==> config.mk <==
export PLATFORM = ihp-sg13g2
export DESIGN_NAME = seg7_scan_driver
export DESIGN_NICKNAME = d
export VERILOG_FILES = /design/src/rtl/seg7_pkg.sv /design/src/rtl/seg7_scan_timer.sv /design/src/rtl/seg7_scan_driver.sv
export SDC_FILE = /design/constraint.sdc
export NUM_CORES = 1
export LEC_CHECK = 0
export ABC_AREA = 1
export ABC_CLOCK_PERIOD_IN_PS = 1400
export BUFFER_PORTS_ARGS = -buffer_cell sg13g2_buf_4
export CAP_MARGIN = 20
export CORE_UTILIZATION = 50
export DETAILED_ROUTE_END_ITERATION = 10
export PLACE_DENSITY_LB_ADDON = 0.25
export SKIP_LAST_GASP = 1
export SLEW_MARGIN = 5
export SYNTH_ARGS = -nofsm -noshare
export SYNTH_HDL_FRONTEND = slang
export SYNTH_SLANG_ARGS = --single-unit
export TNS_END_PERCENT = 30
==> constraint.sdc <==
create_clock -name clk -period 1.4 [get_ports clk]
set_input_delay 0.28 -clock clk [delete_from_list [all_inputs] [get_ports clk]]
set_output_delay 0.28 -clock clk [all_outputs]
set_load 0.02 [all_outputs]
==> src/rtl/seg7_pkg.sv <==
// rtl/seg7_pkg.sv - shared constants and hex-to-segment decode for the seven-segment scan driver
package seg7_pkg;

    localparam logic [7:0] SEG_OFF = 8'hFF;
    localparam logic [7:0] CSN_OFF = 8'hFF;

    // Active-low a..g patterns for hex digits 0..F (bit0 = a, bit6 = g).
    localparam logic [6:0] SEG_LUT [16] = '{
        7'h40, 7'h79, 7'h24, 7'h30, 7'h19, 7'h12, 7'h02, 7'h78,
        7'h00, 7'h10, 7'h08, 7'h03, 7'h46, 7'h21, 7'h06, 7'h0E
    };

    function automatic logic [6:0] hex2seg(input logic [3:0] nib);
        return SEG_LUT[nib];
    endfunction

endpackage

==> src/rtl/seg7_scan_timer.sv <==
// rtl/seg7_scan_timer.sv - digit-slot prescaler and digit index for the scan driver
module seg7_scan_timer
    import seg7_pkg::*;
#(
    parameter int SCAN_DIV     = 100000,
    parameter int GHOST_CYCLES = 16
) (
    input  logic       clk,
    input  logic       resetn,
    output logic [2:0] digit_idx,
    output logic       slot_end,
    output logic       in_ghost,
    output logic       frame_wrap
);

    localparam int PW = (SCAN_DIV > 1) ? $clog2(SCAN_DIV) : 1;

    logic [PW-1:0] presc;
    logic          first_slot;

    assign slot_end   = (presc == PW'(SCAN_DIV - 1));
    assign in_ghost   = (presc < PW'(GHOST_CYCLES));
    // The first slot end after reset also reloads, so valid data shows without waiting a full frame.
    assign frame_wrap = slot_end && ((digit_idx == 3'd7) || first_slot);

    // Prescaler wraps at the slot end, which advances the digit index mod 8.
    always_ff @(posedge clk or negedge resetn) begin
        if (!resetn) begin
            presc      <= '0;
            digit_idx  <= 3'd0;
            first_slot <= 1'b1;
        end else if (slot_end) begin
            presc      <= '0;
            digit_idx  <= digit_idx + 3'd1;
            first_slot <= 1'b0;
        end else begin
            presc <= presc + PW'(1);
        end
    end

endmodule

==> src/rtl/seg7_scan_driver.sv <==
// rtl/seg7_scan_driver.sv - eight-digit multiplexed seven-segment driver; SEG7_LZ_BLANK_EN adds leading-zero blanking
module seg7_scan_driver
    import seg7_pkg::*;
#(
    parameter int SCAN_DIV     = 100000,
    parameter int GHOST_CYCLES = 16
) (
    input  logic        clk,
    input  logic        resetn,
    input  logic [31:0] data,
    input  logic [7:0]  dp,
    input  logic [7:0]  digit_en,
    output logic [7:0]  num_csn,
    output logic [7:0]  num_an,
    output logic        frame_tick
);

    logic [2:0]  digit_idx;
    logic        slot_end;
    logic        in_ghost;
    logic        frame_wrap;

    logic [31:0] snap_data;
    logic [7:0]  snap_dp;
    logic [7:0]  snap_en;
    logic [7:0]  blank;
    logic [3:0]  nib;
    logic        lit;

    seg7_scan_timer #(
        .SCAN_DIV     (SCAN_DIV),
        .GHOST_CYCLES (GHOST_CYCLES)
    ) u_timer (
        .clk        (clk),
        .resetn     (resetn),
        .digit_idx  (digit_idx),
        .slot_end   (slot_end),
        .in_ghost   (in_ghost),
        .frame_wrap (frame_wrap)
    );

    // Frame-coherent snapshot: inputs only change what is shown at a frame reload.
    always_ff @(posedge clk or negedge resetn) begin
        if (!resetn) begin
            snap_data <= '0;
            snap_dp   <= '0;
            snap_en   <= '0;
        end else if (frame_wrap) begin
            snap_data <= data;
            snap_dp   <= dp;
            snap_en   <= digit_en;
        end
    end

`ifdef SEG7_LZ_BLANK_EN
    logic [2:0] msd;

    // Digits above the highest nonzero nibble go dark unless their decimal point is lit.
    always_comb begin
        msd   = 3'd0;
        blank = '0;
        for (int i = 1; i < 8; i++) begin
            if (snap_data[i*4 +: 4] != 4'h0) msd = 3'(i);
        end
        for (int i = 0; i < 8; i++) begin
            blank[i] = (3'(i) > msd) && !snap_dp[i];
        end
    end
`else
    assign blank = '0;
`endif

    assign nib = snap_data[digit_idx*4 +: 4];
    assign lit = !in_ghost && snap_en[digit_idx] && !blank[digit_idx];

    // Registered pins; the ghost interval and disabled digits drive everything off.
    always_ff @(posedge clk or negedge resetn) begin
        if (!resetn) begin
            num_csn    <= CSN_OFF;
            num_an     <= SEG_OFF;
            frame_tick <= 1'b0;
        end else begin
            frame_tick <= frame_wrap;
            if (lit) begin
                num_csn <= ~(8'd1 << digit_idx);
                num_an  <= {~snap_dp[digit_idx], hex2seg(nib)};
            end else begin
                num_csn <= CSN_OFF;
                num_an  <= SEG_OFF;
            end
        end
    end

endmodule

==> impl_results.md <==
- Status: finished with violations
- Failing checks: max-fanout violations
- Critical path startpoint: u_timer.presc[1]
- Place WS: -0.0888 ns
- Final worst setup slack: between 0.0015 and 0.002 ns
- R2R Path Start: u_timer.presc[1]
- Most numerous cell in the Yosys netlist: dfrbpq_1
- Number of max-slew violations in the final report: 0
- Largest cells by area after synthesis: dfrbpq_1 61%, mux2_1 12%, inv_1 3.9%
- Crit path buf inv count: 0
- CTS tree: done
- Hpwl dp: 9.97 mm
- Synth-to-Final Area Change: 27.9%
- RSZ-0062 raised after global routing: yes
- # Taps: 0
- Clk slew on worst S/H paths: around 0.030 ns
- Grt ovf: 0
- Seq cells post-synth: 86
- Critical path peak fanout: 4
- Tot GR Track Use: 0.0746
- Initial antenna violation count: 0
- Leakage: 344 nW
- Port Buffers: 66
- Core ar.: roughly 0.013 mm²
- Max-fanout violation count: 1
- Max cap viols: 0
- Die H: 153 µm
- Cts bufs inserted: 17
- Die W: ~150 µm
- TritonRoute pass-1 iters: 4
- Crit-path cells: nand2_2 -> nor3_2 -> nand4_1 -> nor3_2 -> nand4_1 -> nor3_2 -> nand2_2 -> nand2_2 -> nor2b_2
- First DRT Iteration DRCs: 263
- First-pass GRT wire length: 19.6 mm
- Total power draw: a little over 5 mW
- Final setup fails: 0
- CP Depth: 9
- DR vias/cell: 6.05
- Ys Warns: 1
- Post-synth top area share: 0.609
- Final worst-path cycle share: 0.999
- Clock latency on the worst-skew pair: approximately 0.34 ns
- # hold bufs at CTS: 0
- Mean Syn Cell Area: 19.4 µm²
- Top cells by count, synth: 86 x dfrbpq_1, 49 x inv_1, 47 x mux2_1, 32 x nand2_1, 32 x nor2_1
- Largest area contributor in the netlist: dfrbpq_1
- Post-synthesis sequential area ratio: 0.609
- Top Ports: 67
- IR drop worst, VDD: 13.6 mV
- Critical path class: reg -> reg
- Slew at the pin closest to its max-slew limit: 0.324 ns
- Crit start category: flop
- FP Rows: 30
- Hold_sp: data[13]
- Crit-path leading delay family: simple AND/OR/NAND/NOR gates
- Initial Util: 0.521
- Clk_skew: about 0.0060 ns
- Cells after Synth: about 360
- WL per Instance: between 20 and 30 µm
- ANT nets after route: 0
- Clk root buf: buf_4
- Clock Sinks: 86
- Syn Std Cell Area: ~0.0069 mm²
- Wirelength, routed: approximately 13 mm
- Crit path required time: 1.62 ns
- Depth of the CTS H-tree: 4
- Antenna diode instance count: 0
- HP Class: in -> reg
- Slowest cell on crit path: dfrbpq_1
- R2R Setup Slk: 0.002 ns
- Post-route cell area: 0.00886 mm²
- Final nets: 538
- Power Dens Cells: 578 mW/mm²
- Via count: 3,002
- Predominant post-synthesis flop cell: dfrbpq_1
- Worst hold path cell count: 3
- Max stage delay on crit path: roughly 0.2 ns
- Final Wtd Congestion: 0.512
- Placed Area: roughly 0.008 mm²
- Syn_nets: slightly above 400
- Number of global-route vias before repair: around 3,100
- R2R cell count: 9
- Cell variety after synth: 23
- Final Hold Viols: 0
- Die area: 0.0233 mm²
- Worst setup EP type: flop
- Tmin final: 1.40 ns
- Clk buf depth: 2
- Layout cell share with drive strength beyond 1: 0.260
- Relative slew slack: 0.871
- Critical Path AT: 1.61 ns
- Peak Freq: 715 MHz
- Largest net degree at the start of global routing: 17
- Post-route DRC violation count: 0
## placed cells by master, fill, tap and decap left out, types with 6 or more instances in the layout
master | synthesis | layout
nor3_1 | 10 | 9
nand2_2 | 3 | 6
o21ai_1 | 11 | 11
buf_2 | 0 | 7
buf_1 | 12 | 42
nand2_1 | 32 | 29
buf_4 | 0 | 73
buf_8 | 0 | 19
nor2_2 | 0 | 8
nand4_1 | 7 | 7
inv_1 | 49 | 55
a22oi_1 | 13 | 13
mux2_1 | 47 | 47
nor2_1 | 32 | 24
dfrbpq_1 | 86 | 83
nand3_1 | 12 | 12
a21oi_1 | 14 | 13
## stage by stage
step,hold WS (ns),util,std cells,setup TNS (ns)
final,0.116,0.667,496,0
after CTS,0.102,0.652,484,-0.0805
after global routing,0.0840,0.667,496,-0.931
after global placement,0.270,0.617,457,0
after detailed placement,0.272,0.617,457,-0.679
after floorplan,0.258,-,357,0
## cell type report
cell class                      count  area [µm²]
Fill cell                         626        4430
Sequential cell                    86        4220
Multi-Input combinational cell    210        2430
Timing Repair Buffer              124        1480
Clock buffer                       17         392
Inverter                           49         274
Clock inverter                     10        54.4
## layer usage
| metal | global-route usage | vias up | wire length (µm) | part of all wire |
|---|---|---|---|---|
| Metal1 | - | 1539 | - | - |
| Metal4 | 0.00118 | 0 | 618 | 0.049 |
| Metal5 | 0 | - | 0 | 0 |
| Metal3 | 0.117 | 100 | 5430 | 0.43 |
| Metal2 | 0.190 | 1363 | 6640 | 0.52 |
## registers in the layout, indices dropped and copies added, names as in the netlist
register	cells
snap_dp	8
u_timer.presc	17
frame_tick	1
snap_en	8
u_timer.digit_idx	3
num_an	8
u_timer.first_slot	1
num_csn	8
snap_data	32
## cells by family (layout without fill, tap and decap cells)
family                 count (synthesis)  in the layout  synth area share
AND/OR/NAND/NOR                      114            114             0.141
XOR/XNOR                               7              7            0.0147
AO/OA/AOI/OAI                         42             42            0.0615
multiplexers                          47             47             0.123
flip-flops                            86             86             0.609
buffers and inverters                 61            200            0.0511
## worst register-to-register path: stages (launching register included)
cell and delay [ns]:
dfrbpq_1 0.20, nand2_2 0.06, nor3_2 0.12, nand4_1 0.18, nor3_2 0.13, nand4_1 0.18, nor3_2 0.18, nand2_2 0.09
nand2_2 0.04, nor2b_2 0.09
## final timing paths
path | to
worst max register to register | u_timer.presc[16]
min in group asynchronous | snap_data[8]
worst min-delay path | snap_data[13]
max in group asynchronous | snap_dp[5]
worst max-delay path | u_timer.presc[16]
worst min register to register | u_timer.presc[1]
## report_power, final
part / internal [mW] / switching (mW)
Clock: 0.883 / 0.616
Sequential: 3.34 / 0.0311
Combinational: 0.143 / 0.104
Total: 4.37 / 0.750
## timing repair
item	in CTS	in global routing
hold endpoints to repair	0	0
setup endpoints to repair	12	47
pin swaps	0	11
resized for setup	6	23
setup buffers	0	12
No activity file was read; power rests on OpenSTA's default activity.
